**config.mk**
```make
export PLATFORM = asap7
export DESIGN_NAME = weight_load_ctrl
export DESIGN_NICKNAME = d
export VERILOG_FILES = /design/src/rtl/weight_load_ctrl.sv
export SDC_FILE = /design/constraint.sdc
export NUM_CORES = 1
export LEC_CHECK = 0
export BUFFER_PORTS_ARGS = -buffer_cell BUFx2_ASAP7_75t_R
export CAP_MARGIN = 0
export CORE_ASPECT_RATIO = 0.7
export CORE_UTILIZATION = 45
export CORNER = WC
export CTS_CLUSTER_DIAMETER = 50
export DETAILED_ROUTE_END_ITERATION = 6
export GPL_TIMING_DRIVEN = 0
export HOLD_SLACK_MARGIN = 3.0
export PLACE_DENSITY = 0.69
export SYNTH_ARGS = -nofsm -noshare
export SYNTH_HDL_FRONTEND = slang
export SYNTH_SLANG_ARGS = --single-unit
export TNS_END_PERCENT = 50
```
**constraint.sdc**
```tcl
# times in ps, capacitances in fF
create_clock -name clk_i -period 430 [get_ports clk_i]
set_clock_uncertainty 15 [all_clocks]
set_input_delay 21.5 -clock clk_i [delete_from_list [all_inputs] [get_ports clk_i]]
set_output_delay 21.5 -clock clk_i [all_outputs]
set_load 2 [all_outputs]
```
**src/rtl/weight_load_ctrl.sv**
```systemverilog
// rtl/weight_load_ctrl.sv - weight tile read sequencer for the systolic array
// Issues W_ROWS reads per tile, waits out the column skew, then holds tile_ready until compute_done.
module weight_load_ctrl #(
  parameter int SYS_COLS = 3,
  parameter int W_ROWS   = 3,
  parameter int TILE_W   = 8
) (
  input  logic                          clk_i,
  input  logic                          rst_i,
  input  logic                          start_i,
  input  logic [TILE_W-1:0]             num_tiles_i,
  input  logic                          stall_i,
  input  logic                          compute_done_i,
  output logic                          rd_o,
  output logic [$clog2(W_ROWS+1)-1:0]   row_idx_o,
  output logic [TILE_W-1:0]             tile_idx_o,
  output logic                          tile_ready_o,
  output logic                          busy_o,
  output logic                          done_o
);

  localparam int RW = $clog2(W_ROWS + 1);
  localparam int DW = (SYS_COLS > 1) ? $clog2(SYS_COLS) : 1;
  localparam logic [RW-1:0] ROWS_FULL  = RW'(W_ROWS);
  localparam logic [DW-1:0] DRAIN_LAST = DW'((SYS_COLS > 1) ? SYS_COLS - 2 : 0);

  typedef enum logic [2:0] {IDLE, LOAD, DRAIN, WAIT, DONE} state_e;

  state_e             state_q;
  logic [RW-1:0]      row_idx_q, row_idx_d;
  logic [TILE_W-1:0]  tile_idx_q, tile_idx_d, num_q;
  logic [DW-1:0]      drain_q;
  logic               tile_ready_q, busy_q, done_q;
  logic               last_tile;

  // Read strobe is combinational so a stall suppresses the beat in the same cycle.
  assign rd_o       = (state_q == LOAD) && !stall_i;
  assign row_idx_d  = (row_idx_q == ROWS_FULL) ? row_idx_q : row_idx_q + RW'(1);
  assign tile_idx_d = tile_idx_q + TILE_W'(1);
  assign last_tile  = (tile_idx_q == num_q - TILE_W'(1));

  always_ff @(posedge clk_i) begin
    if (rst_i) begin
      state_q      <= IDLE;
      row_idx_q    <= '0;
      tile_idx_q   <= '0;
      num_q        <= '0;
      drain_q      <= '0;
      tile_ready_q <= 1'b0;
      busy_q       <= 1'b0;
      done_q       <= 1'b0;
    end else begin
      case (state_q)
        IDLE: begin
          if (start_i) begin
            num_q      <= num_tiles_i;
            tile_idx_q <= '0;
            row_idx_q  <= '0;
            busy_q     <= 1'b1;
            if (num_tiles_i == '0) begin
              state_q <= DONE;
              done_q  <= 1'b1;
            end else begin
              state_q <= LOAD;
            end
          end
        end
        LOAD: begin
          if (!stall_i) begin
            row_idx_q <= row_idx_d;
            if (row_idx_d == ROWS_FULL) begin
              drain_q <= '0;
              if (SYS_COLS == 1) begin
                state_q      <= WAIT;
                tile_ready_q <= 1'b1;
              end else begin
                state_q <= DRAIN;
              end
            end
          end
        end
        DRAIN: begin
          if (drain_q == DRAIN_LAST) begin
            state_q      <= WAIT;
            tile_ready_q <= 1'b1;
          end else begin
            drain_q <= drain_q + DW'(1);
          end
        end
        WAIT: begin
          if (compute_done_i) begin
            tile_ready_q <= 1'b0;
            row_idx_q    <= '0;
            if (last_tile) begin
              state_q <= DONE;
              done_q  <= 1'b1;
            end else begin
              tile_idx_q <= tile_idx_d;
              state_q    <= LOAD;
            end
          end
        end
        DONE: begin
          done_q  <= 1'b0;
          busy_q  <= 1'b0;
          state_q <= IDLE;
        end
        default: state_q <= IDLE;
      endcase
    end
  end

  assign row_idx_o    = row_idx_q;
  assign tile_idx_o   = tile_idx_q;
  assign tile_ready_o = tile_ready_q;
  assign busy_o       = busy_q;
  assign done_o       = done_q;

endmodule

```
==> Implementation_results.wiki, run 1 <==
{| class="wikitable"
! Metric !! Value
|-
| Die span in x || 11.0 um
|-
| Final cell area excluding filler cells || slightly above 30 um^2
|-
| Setup TNS Final || -329 ps
|-
| Post-route ant nets || 0
|-
| MaxCap Viol Count || 0
|-
| Nets || 282
|-
| GP Congestion || 0.535
|-
| Maximum vdd ir drop || 3020 uV
|-
| Number of sinks on the clock net || 26
|-
| Maximum fanout along the worst path || 8
|-
| Proportion of synthesized chip area in sequential cells || 29.7%
|-
| Post-synthesis sequential element count || 26
|-
| Std-Cell Rows || 23
|-
| End-of-flow core utilization || a little under three fifths
|-
| First-pass GRT wire length || 840 um
|-
| CP delay by family, top || simple AND/OR/NAND/NOR gates
|-
| Clock tree from TritonCTS || done
|-
| Synthesized net count || roughly 230
|-
| Fmax achieved || 2120 MHz
|-
| PD cells || slightly below 9000 nW/um^2
|-
| Via count of the first global-routing pass || 1814
|-
| Number of diodes || 0
|-
| Floorplan die height || 8.31 um
|-
| Post-layout min period || 472 ps
|-
| Worst Slack Setup Final || -41.9 ps
|-
| Mean instance size in the synthesized netlist || 0.119 um^2
|-
| Die area || 91.4 um^2
|-
| Worst-case register-to-register setup slack || -42 ps
|-
| Tightest Pin Transition || 102 ps
|-
| Post-DR vias/cell || 6.37
|-
| Routed Wire Length || 503 um
|-
| Average wire length per cell after detail routing || 1.61 um
|-
| Slew headroom || 68.0%
|-
| # setup viols final || 10
|-
| Max Slew Vio Count || 0
|-
| Data required time of the critical path || about 470 ps
|-
| I/O Pins || 27
|-
| Crit Path Category || reg2reg
|-
| Cells after Synth || 215
|-
| Predominant post-synthesis flop cell || DFFHQNx1_ASAP7_75t_R
|-
| Design Power || about 0.00027 W
|-
| Number of CTS-inserted buffers || 3
|-
| Most common cell after layout, fill and taps aside || BUFx2_ASAP7_75t_R
|-
| Deepest level of the CTS H-tree || 1
|-
| CP cell instances || AND4x1, BUFx6f, AND5x2, OR4x1, AND4x1, BUFx3, OR2x2, AO221x1
|-
| Cell with the largest stage delay on the worst path || DFFHQNx1_ASAP7_75t_R
|-
| RSZ-0062 raised after global routing || yes
|-
| Number of I/O port buffers || 26
|-
| Distinct cell type count after synthesis || 30
|-
| Number of vias in the routed layout || approximately 2k
|-
| Clock root cell || BUFx2_ASAP7_75t_R
|-
| Area Overhead vs Synth || 21.9%
|-
| Data arrival, critical path || 514 ps
|-
| HP Class || in2reg
|-
| All-layer global routing usage || roughly 7.0%
|-
| Total half-perimeter wirelength after legalization and detailed placement || ~370 um
|-
| Pin count of the biggest net entering global routing || 14
|-
| Final critical-path share of the clock period || 110%
|-
| Result of the run || finished with violations
|-
| Sum of overflow across all layers after global routing || 0
|-
| Top library cells by usage in the layout, fill and taps aside || 71 x BUFx2_ASAP7_75t_R, 27 x INVx1_ASAP7_75t_R, 26 x DFFHQNx1_ASAP7_75t_R
|-
| Type of element capturing the critical path || register
|-
| Sum of buffers and inverters on the critical path || 2
|-
| Slowest stage delay, CP || 105 ps
|-
| Area of the mapped netlist || 25.6 um^2
|-
| Violations in the final reports || negative setup slack
|-
| Number of hold violations in the final report || 0
|-
| Share of synthesized registers carrying an async set or reset || 0%
|-
| Clock buffer depth || 2
|-
| Clk slew on worst S/H paths || 68 ps
|-
| Area post-placement || just under 30 um^2
|-
| Startpoint Class || register
|-
| Detailed router's first-iteration violation count || 36
|-
| Leak || about 400 nW
|-
| Post-route DRC || 0
|-
| Skew-Pair Late Insertion Delay || between 70 and 80 ps
|-
| Length of the first detailed-routing pass in iterations || 4
|-
| Core region area || 55.7 um^2
|-
| Fraction of final layout cells sized beyond drive strength 1 || 48.7%
|-
| Starting utilization of the core area || 45.9%
|-
| Most numerous cell on the critical path || AND4x1_ASAP7_75t_R
|-
| Number of warnings reported in the yosys synthesis log || 1
|}
==> registers in the layout, summed over array words and instances, names as in the netlist <==
register	cells
tile_idx_o	8
tile_ready_o	1
row_idx_o	2
num_q	8
state_q	3
drain_q	2
busy_o	1
done_o	1
==> metrics by stage <==
| step | setup slack, ps | std cells | hold WS [ps] |
|---|---|---|---|
| 5_1_grt | -60.0 | 313 | 13.2 |
| 3_3_place_gp | -66.7 | 287 | 64.1 |
| 4_1_cts | -41.5 | 311 | 9.32 |
| 6_report | -41.9 | 313 | 12.0 |
| 2_1_floorplan | -46.3 | 215 | 33.8 |
| 3_5_place_dp | -66.2 | 287 | 64.6 |
==> layout make-up <==
| class | count | area [um^2] |
|---|---|---|
| sequential | 26 | 7.58 |
| inverter | 27 | 1.18 |
| fill | 304 | 24.5 |
| clock buffer | 3 | 0.219 |
| multi-input combinational | 135 | 15.0 |
| timing repair buffer | 55 | 4.07 |
| tap | 46 | 1.34 |
| buffer | 21 | 1.76 |
==> synth_stat cells (5+ instances only) <==
master	n	share of area (%)
OA21x2_ASAP7_75t_R	9	3.6
AND3x1_ASAP7_75t_R	14	4.8
BUFx2_ASAP7_75t_R	17	4.8
AO32x1_ASAP7_75t_R	6	2.7
XNOR2x2_ASAP7_75t_R	5	3.1
NAND2x1_ASAP7_75t_R	16	5.5
AND2x2_ASAP7_75t_R	9	3.1
OR3x1_ASAP7_75t_R	12	4.1
NOR2x1_ASAP7_75t_R	8	2.7
OR4x1_ASAP7_75t_R	5	2.0
DFFHQNx1_ASAP7_75t_R	26	30
INVx1_ASAP7_75t_R	27	4.6
BUFx3_ASAP7_75t_R	8	2.7
OA211x2_ASAP7_75t_R	13	5.9
==> metal layers <==
metal	global-route usage [%]	vias up	routed length, um
M7	0	-	0
M6	0	0	0
M5	1.23	0	7
M4	2.49	15	43
M3	12.7	113	212
M2	17.8	1027	238
M1	-	839	-
==> cell families (layout without fill, tap and decap cells) <==
family          count (synthesis)  after routing  share of synthesized area [%]
buf+inv                        54            106                           13.3
flops                          26             26                           29.7
simple gates                   79             79                           29.5
compound gates                 47             47                           21.8
xor+xnor                        9              9                           5.65
==> final timing paths <==
path                    to  depth (start not counted)  startpoint
max          tile_idx_o[2]                          8    num_q[0]
min             drain_q[0]                          4       rst_i
max reg2reg  tile_idx_o[2]                          8    num_q[0]
min reg2reg         done_o                          1      done_o
==> where the power goes <==
group          switching (W)  total (W)  internal, W
clock              0.0000163  0.0000220   0.00000569
combinational      0.0000729   0.000163    0.0000901
sequential         0.0000101  0.0000857    0.0000755
==> worst reg2reg max path: cells and delay by family, from the launching register on <==
family	cells	stage delay, ps
DFF	1	105
AOI/OAI and AO/OA	1	39
buffers and inverters	2	72
and+or+nand+nor	5	224
==> timing repair <==
action / 4_1_cts / 5_1_grt
hold endpoints to repair: 14 / 0
cloned: 1 / 0
hold buffers: 13 / 0
resized for setup: 3 / 2
endpoints found under the setup margin: 10 / 20
pin swaps: 17 / 8
setup buffers: 13 / 2
(Power assumes the default switching activity.)
==> inputs of run 2 (changes only) <==
--- a/config.mk
+++ b/config.mk
@@ -7,7 +7,6 @@
 export LEC_CHECK = 0
 export BUFFER_PORTS_ARGS = -buffer_cell BUFx2_ASAP7_75t_R
 export CAP_MARGIN = 0
-export CORE_ASPECT_RATIO = 0.7
 export CORE_UTILIZATION = 45
 export CORNER = WC
 export CTS_CLUSTER_DIAMETER = 50
==> Implementation_results.wiki, run 2 (synthesis gave the netlist of run 1 again) <==
{| class="wikitable"
! Metric !! Value
|-
| MaxCap Viol Count || 0 (unchanged)
|-
| Total half-perimeter wirelength after legalization and detailed placement || 360 um (-2.9%)
|-
| Sum of overflow across all layers after global routing || 0 (unchanged)
|-
| Fraction of final layout cells sized beyond drive strength 1 || 49.1% (+0.37 points)
|-
| PD cells || 8640 nW/um^2 (-0.66%)
|-
| Number of vias in the routed layout || 2034 (+2.0%)
|-
| Start point of the critical path || num_q[0]
|-
| Final critical-path share of the clock period || 109% (-0.67 points)
|-
| Clock tree from TritonCTS || done
|-
| RSZ-0062 raised after global routing || yes
|-
| All-layer global routing usage || 6.95% (-0.082 points)
|-
| Die area || 90.9 um^2 (-0.52%)
|-
| Data arrival, critical path || 512 ps (-2 ps)
|-
| Detailed router's first-iteration violation count || 30 (-17%)
|-
| Deepest level of the CTS H-tree || 1 (unchanged)
|-
| Die span in x || 9.54 um (-13%)
|-
| Average wire length per cell after detail routing || 1.53 um (-5.0%)
|-
| Starting utilization of the core area || 46.7% (+0.79 points)
|-
| Number of I/O port buffers || 26 (unchanged)
|-
| Startpoint Class || register
|-
| Highest layer used for signal routing || M5
|-
| Via count of the first global-routing pass || 1876 (+3.4%)
|-
| End-of-flow core utilization || 57.5% (+1.6 points)
|-
| Area Overhead vs Synth || 23.2%
|-
| Result of the run || finished with violations
|-
| Max Slew Vio Count || 0 (unchanged)
|-
| Number of cells after detailed placement || 295 (+2.8%)
|-
| Number of sinks on the clock net || 26 (unchanged)
|-
| Count of placed standard cells in the final layout, fillers left out || 321 (+2.6%)
|-
| Setup TNS Final || -325 ps (+4.11 ps)
|-
| Skew-Pair Late Insertion Delay || 79 ps (+3 ps)
|-
| Top library cells by usage in the layout, fill and taps aside || 69 x BUFx2_ASAP7_75t_R, 26 x INVx1_ASAP7_75t_R, 26 x DFFHQNx1_ASAP7_75t_R
|-
| Tightest Pin Transition || 103 ps (+0.587 ps)
|-
| Fmax achieved || 2130 MHz (+0.61%)
|-
| Crit Path Category || reg2reg
|-
| Violations in the final reports || negative setup slack
|-
| Number of diodes || 0 (unchanged)
|-
| Std-Cell Rows || 27 (+17%)
|-
| Routed Wire Length || 490 um (-2.6%)
|-
| Post-route ant nets || 0 (unchanged)
|-
| First-pass GRT wire length || 813 um (-3.2%)
|-
| Data required time of the critical path || 473 ps (about the same)
|-
| Type of element capturing the critical path || register
|-
| Maximum vdd ir drop || 1950 uV (-36%)
|-
| Routed wl M4 || 33 um (-23%)
|-
| Slew headroom || 67.8% (-0.18 points)
|-
| M2 wire length || 212 um (-11%)
|-
| # setup viols final || 10 (unchanged)
|-
| Final cell area excluding filler cells || 31.5 um^2 (+1.0%)
|-
| Post-DR vias/cell || 6.34 (-0.54%)
|-
| GP Congestion || 0.530 (-1.0%)
|-
| Clock buffer depth || 2 (unchanged)
|-
| Clk slew on worst S/H paths || 76 ps (+8 ps)
|-
| Clock root cell || BUFx2_ASAP7_75t_R
|-
| Leak || 395 nW (+0.53%)
|-
| Pin count of the biggest net entering global routing || 16 (+2)
|-
| Startpoint of the worst-slack reg-to-reg timing path || num_q[0]
|-
| Smallest hold slack || 8.91 ps (-3.10 ps)
|-
| Filler instances || 320 (+5.3%)
|-
| Area post-placement || 29.4 um^2 (+0.80%)
|-
| Number of CTS-inserted buffers || 3 (unchanged)
|-
| Length of the first detailed-routing pass in iterations || 2 (-2)
|-
| I/O Pins || 27 (unchanged)
|-
| Most common cell after layout, fill and taps aside || BUFx2_ASAP7_75t_R
|-
| M3 wire length || 229 um (+8.0%)
|-
| Maximum fanout along the worst path || 8 (unchanged)
|-
| Post-layout min period || 469 ps (-2.86 ps)
|-
| Number of hold violations in the final report || 0 (unchanged)
|-
| Min-Delay Startpoint || start_i
|-
| Post-route DRC || 0 (unchanged)
|-
| Floorplan die height || 9.54 um (+15%)
|-
| HP Class || in2reg
|-
| Core region area || 54.7 um^2 (-1.7%)
|-
| Nets || 281 (-0.35%)
|-
| Worst Slack Setup Final || -39.0 ps (+2.86 ps)
|}
-- run 2: cell types whose count changed in the layout (fill, tap and decap cells not counted) --
cell,delta
BUFx6f_ASAP7_75t_R,+1
BUFx2_ASAP7_75t_R,-2
INVx3_ASAP7_75t_R,+1
INVx2_ASAP7_75t_R,+1
INVx1_ASAP7_75t_R,-1
-- run 2: report_power, final --
group          leakage (nW)  switching (W)  internal (W)
clock network          3.89      0.0000181    0.00000656
logic                   322      0.0000724     0.0000895
registers              69.1     0.00000950     0.0000756
-- run 2: layer usage --
layer | GRT usage, % | up-vias
M2 | 16.3 | 1085
M4 | 1.70 | 16
M6 | 0 | 0
M1 | - | 838
M5 | 2.30 | 0
M3 | 13.4 | 95
M7 | 0 | -
-- run 2: stage by stage --
stage               power, W  setup slack (ps)
global placement    0.000236             -67.2
global route        0.000284             -53.6
detailed placement  0.000236             -66.3
finish              0.000272             -39.0
floorplan           0.000219             -46.3
CTS                 0.000271             -41.0
-- run 2: repair_timing --
item                                    4_1_cts  5_1_grt
gates cloned                                  1        0
hold buffers                                 13        1
hold endpoints to repair                     14        1
resized for setup                             5        2
pin swaps                                    19        8
setup buffers                                12        1
endpoints found under the setup margin       12       13
-- run 2: worst paths after layout --
path | endpoint | slack (ps) | cells after the start
max reg2reg | tile_idx_o[0] | -39 | 8
min reg2reg | done_o | 62 | 1
max | tile_idx_o[0] | -39 | 8
min | busy_o | 9 | 5
-- run 2: cell type report --
cell class	instances	area (um^2)	area share, %
clock buffer	3	0.219	0.695
multi-input combinational	135	15.0	47.7
timing repair buffer	54	4.07	12.9
sequential	26	7.58	24.1
inverter	27	1.20	3.80
clock inverter	1	0.0729	0.232
tap	54	1.57	5.00
buffer	21	1.76	5.60
-- run 2: critical path, cell delays in order (launching register included) --
cell and delay, ps:
DFFHQNx1_ASAP7_75t_R 107, AND4x1_ASAP7_75t_R 56, BUFx6f_ASAP7_75t_R 34, AND5x2_ASAP7_75t_R 47
OR4x1_ASAP7_75t_R 32, AND4x1_ASAP7_75t_R 55, BUFx3_ASAP7_75t_R 37, OR2x2_ASAP7_75t_R 30
AO22x1_ASAP7_75t_R 32
==> inputs of run 3 (changes only) <==
--- a/config.mk
+++ b/config.mk
@@ -5,6 +5,7 @@
 export SDC_FILE = /design/constraint.sdc
 export NUM_CORES = 1
 export LEC_CHECK = 0
+export ABC_AREA = 1
 export BUFFER_PORTS_ARGS = -buffer_cell BUFx2_ASAP7_75t_R
 export CAP_MARGIN = 0
 export CORE_UTILIZATION = 45
@@ -13,7 +14,7 @@
 export DETAILED_ROUTE_END_ITERATION = 6
 export GPL_TIMING_DRIVEN = 0
 export HOLD_SLACK_MARGIN = 3.0
-export PLACE_DENSITY = 0.69
+export PLACE_DENSITY = 0.68
 export SYNTH_ARGS = -nofsm -noshare
 export SYNTH_HDL_FRONTEND = slang
 export SYNTH_SLANG_ARGS = --single-unit
==> Implementation_results.wiki, run 3 <==
{| class="wikitable"
! Metric !! Value
|-
| Number of cells after detailed placement || 337 (+14%)
|-
| Post-route ant nets || 0 (unchanged)
|-
| Count of placed standard cells in the final layout, fillers left out || 374 (+17%)
|-
| # setup viols final || 12 (+2)
|-
| List of most frequent post-synthesis cells || 39 x INVx1_ASAP7_75t_R, 34 x NAND2x1_ASAP7_75t_R, 30 x NOR2x1_ASAP7_75t_R
|-
| Number of vias in the routed layout || 2087 (+2.6%)
|-
| Number of diodes || 0 (unchanged)
|-
| Slew headroom || 60.9% (-6.9 points)
|-
| Basic-gate share of the synthesized area counting and, or, nand and nor cells || 37.5% (+8.0 points)
|-
| Synthesized-area fraction occupied by xor and xnor cells || 3.36% (-2.3 points)
|-
| Post-route DRC || 0 (unchanged)
|-
| Pin count of the biggest net entering global routing || 14 (-2)
|-
| Tightest Pin Transition || 125 ps (+22.2 ps)
|-
| I/O Pins || 27 (unchanged)
|-
| Slowest stage delay, CP || 93 ps (-14 ps)
|-
| Routed Wire Length || 487 um (-0.61%)
|-
| Total half-perimeter wirelength after legalization and detailed placement || 369 um (+2.7%)
|-
| Clock root cell || BUFx2_ASAP7_75t_R
|-
| PD cells || 13000 nW/um^2 (+50%)
|-
| Fmax achieved || 2080 MHz (-2.6%)
|-
| Area of the mapped netlist || 28.7 um^2 (+12%)
|-
| Cell with the largest stage delay on the worst path || DFFHQNx1_ASAP7_75t_R
|-
| Length of the first detailed-routing pass in iterations || 3 (+1)
|-
| Switching pwr || 0.000211 W (+110%)
|-
| Mean instance size in the synthesized netlist || 0.113 um^2 (-4.6%)
|-
| Fraction of final layout cells sized beyond drive strength 1 || 42.1% (-7.0 points)
|-
| Type of element capturing the critical path || register
|-
| Std-Cell Rows || 29 (+7.4%)
|-
| Number of warnings reported in the yosys synthesis log || 1 (unchanged)
|-
| Maximum fanout along the worst path || 8 (unchanged)
|-
| HP Class || in2reg
|-
| Worst Slack Setup Final || -51.5 ps (-12.5 ps)
|-
| Distinct cell type count after synthesis || 29 (-3.3%)
|-
| Die span in x || 9.98 um (+4.7%)
|-
| Clk slew on worst S/H paths || 66 ps (-10 ps)
|-
| Skew-Pair Late Insertion Delay || 75 ps (-4 ps)
|-
| Adder-cell area share of the yosys netlist || 0% (unchanged)
|-
| Result of the run || finished with violations
|-
| Area Overhead vs Synth || 24.7%
|-
| Post-DR vias/cell || 5.58 (-12%)
|-
| Internal Power || 0.000253 W (+47%)
|-
| Post-synthesis sequential element count || 26 (unchanged)
|-
| Via count of the first global-routing pass || 2055 (+9.5%)
|-
| Clk pwr share || 4.7% (-4.4 points)
|-
| Die area || 99.7 um^2 (+9.6%)
|-
| Filler instances || 365 (+14%)
|-
| Maximum vdd ir drop || 3390 uV (+74%)
|-
| GP Congestion || 0.520 (-1.8%)
|-
| Most common cell after layout, fill and taps aside || BUFx2_ASAP7_75t_R
|-
| Nets || 331 (+18%)
|-
| Final cell area excluding filler cells || 35.8 um^2 (+14%)
|-
| Clock tree from TritonCTS || done
|-
| Data required time of the critical path || 470 ps (-3 ps)
|-
| Setup TNS Final || -496 ps (-171 ps)
|-
| CP cell instances || BUFx6f, NAND3x2, BUFx3, OAI21x1, NAND2x2, XOR2x2, NOR2x1, AOI21x1, OAI21x1, BUFx6f, NOR2x1, NOR2x2
|-
| First-pass GRT wire length || 848 um (+4.3%)
|-
| Violations in the final reports || negative setup slack
|-
| Synthesized net count || 266 (+17%)
|-
| Max Slew Vio Count || 0 (unchanged)
|-
| Crit Path Category || reg2reg
|-
| RSZ-0062 raised after global routing || yes
|-
| M2 wire length || 196 um (-7.5%)
|-
| Share of synthesized registers carrying an async set or reset || 0% (unchanged)
|-
| Detailed router's first-iteration violation count || 16 (-47%)
|-
| Portion of total power attributed to combinational logic || 73.2% (+14 points)
|-
| Number of I/O port buffers || 26 (unchanged)
|-
| Most frequently used cell type in the post-synthesis netlist || INVx1_ASAP7_75t_R
|-
| Smallest hold slack || 8.74 ps (-0.164 ps)
|-
| Area post-placement || 32.3 um^2 (+9.8%)
|-
| Portion of total power attributed to sequential cells || 22.1% (-9.2 points)
|-
| Startpoint Class || register
|-
| Combinational family with the most area after synthesis || simple AND/OR/NAND/NOR gates
|-
| MaxCap Viol Count || 0 (unchanged)
|-
| Ranking of synthesized cells by area || DFFHQNx1_ASAP7_75t_R 26%, NAND2x1_ASAP7_75t_R 10%, NOR2x1_ASAP7_75t_R 9.2%
|-
| DP Worst Slack || -94.6 ps (-28.2 ps)
|-
| Worst-case register-to-register setup slack || -51 ps (-12 ps)
|-
| Sum of overflow across all layers after global routing || 0 (unchanged)
|-
| Library cell occupying the most area in the post-synthesis netlist || DFFHQNx1_ASAP7_75t_R
|-
| Final critical-path share of the clock period || 112% (+2.9 points)
|-
| Proportion of synthesized chip area in sequential cells || 26.4% (-3.2 points)
|-
| All-layer global routing usage || 6.45% (-0.50 points)
|-
| Number of CTS-inserted buffers || 3 (unchanged)
|-
| Top library cells by usage in the layout, fill and taps aside || 71 x BUFx2_ASAP7_75t_R, 36 x INVx1_ASAP7_75t_R, 34 x NAND2x1_ASAP7_75t_R
|-
| Switch share || 45.5% (+8.7 points)
|-
| Number of sinks on the clock net || 26 (unchanged)
|-
| M3 wire length || 243 um (+6.1%)
|-
| Routed wl M4 || 27 um (-18%)
|-
| Average wire length per cell after detail routing || 1.30 um (-15%)
|-
| Starting utilization of the core area || 46.1% (-0.57 points)
|-
| Total area of multi-input combinational cells || 17.9 um^2 (+19%)
|-
| Clock buffer depth || 2 (unchanged)
|-
| Cells after Synth || 253 (+18%)
|-
| Core region area || 62.2 um^2 (+14%)
|-
| Post-layout min period || 481 ps (+12.5 ps)
|-
| Compound-Gate Fraction of Synth Area || 20.4% (-1.4 points)
|-
| Deepest level of the CTS H-tree || 1 (unchanged)
|-
| Predominant post-synthesis flop cell || DFFHQNx1_ASAP7_75t_R
|-
| Leak || 419 nW (+5.9%)
|-
| Data arrival, critical path || 521 ps (+9 ps)
|-
| Share of the synthesized area in the top cell type || 26.4% (-3.2 points)
|-
| Floorplan die height || 9.98 um (+4.7%)
|-
| Number of hold violations in the final report || 0 (unchanged)
|-
| Register cell area after layout || 7.58 um^2 (unchanged)
|}
==> run 3: cell types whose count changed after synthesis, moves of 12 or more <==
cell,before,now
NOR2x1_ASAP7_75t_R,8,30
OAI21x1_ASAP7_75t_R,4,17
NAND2x1_ASAP7_75t_R,16,34
INVx1_ASAP7_75t_R,27,39
==> run 3: cell families after synthesis <==
logic type | Yosys count
flops | 26
compound gates | 51
simple gates | 109
xor+xnor | 6
buf+inv | 61
==> run 3: power by group through the flow <==
stage          Combinational [W]  Sequential [W]  Clock (W)
2_1_floorplan           0.000265        0.000105          0
3_3_place_gp            0.000293        0.000107          0
3_5_place_dp            0.000293        0.000107          0
4_1_cts                 0.000334        0.000103  0.0000228
5_1_grt                 0.000358        0.000104  0.0000240
6_report                0.000340        0.000103  0.0000221
==> run 3: final cells by class <==
class,instances,area share [%]
plain buffers,20,4.89
repair buffers,60,13.2
well taps,58,4.73
inverters,41,5.30
clock buffers,3,0.612
flip-flops and latches,26,21.2
multi-input cells,166,50.0
==> run 3: metal layers <==
| layer | track usage [%] | vias up | part of all wire, % |
|---|---|---|---|
| M7 | 0 | - | 0 |
| M3 | 13.8 | 60 | 50 |
| M4 | 1.68 | 18 | 5.5 |
| M5 | 2.14 | 0 | 3.9 |
| M2 | 13.6 | 1091 | 40 |
| M6 | 0 | 0 | 0 |
| M1 | - | 918 | - |
==> run 3: final timing paths <==
kind,cells past startpoint,to,from
setup / recovery,12,tile_idx_o[3],num_q[2]
hold / removal,5,tile_ready_o,rst_i
setup reg to reg,12,tile_idx_o[3],num_q[2]
hold reg to reg,2,drain_q[1],drain_q[1]
==> run 3: worst max-delay path: cells and delay by family, from the launching register on <==
family,cells,cell delay [ps]
compound gates,3,69
xor+xnor,1,44
buf+inv,3,114
flops,1,93
simple gates,5,122
==> run 3: per-stage QoR <==
step	util, %	total power [W]
after floorplan	-	0.000369
after CTS	57.1	0.000460
after global placement	51.9	0.000399
after detailed placement	51.9	0.000400
after global routing	57.5	0.000486
final	57.5	0.000465
==> run 3: repair_timing <==
action                                 CTS  global route
pin swaps                                9             5
setup buffers                           17             3
hold buffers                            14             0
gates resized for setup                 12             2
setup endpoints to repair               15            22
endpoints found under the hold margin   10             0
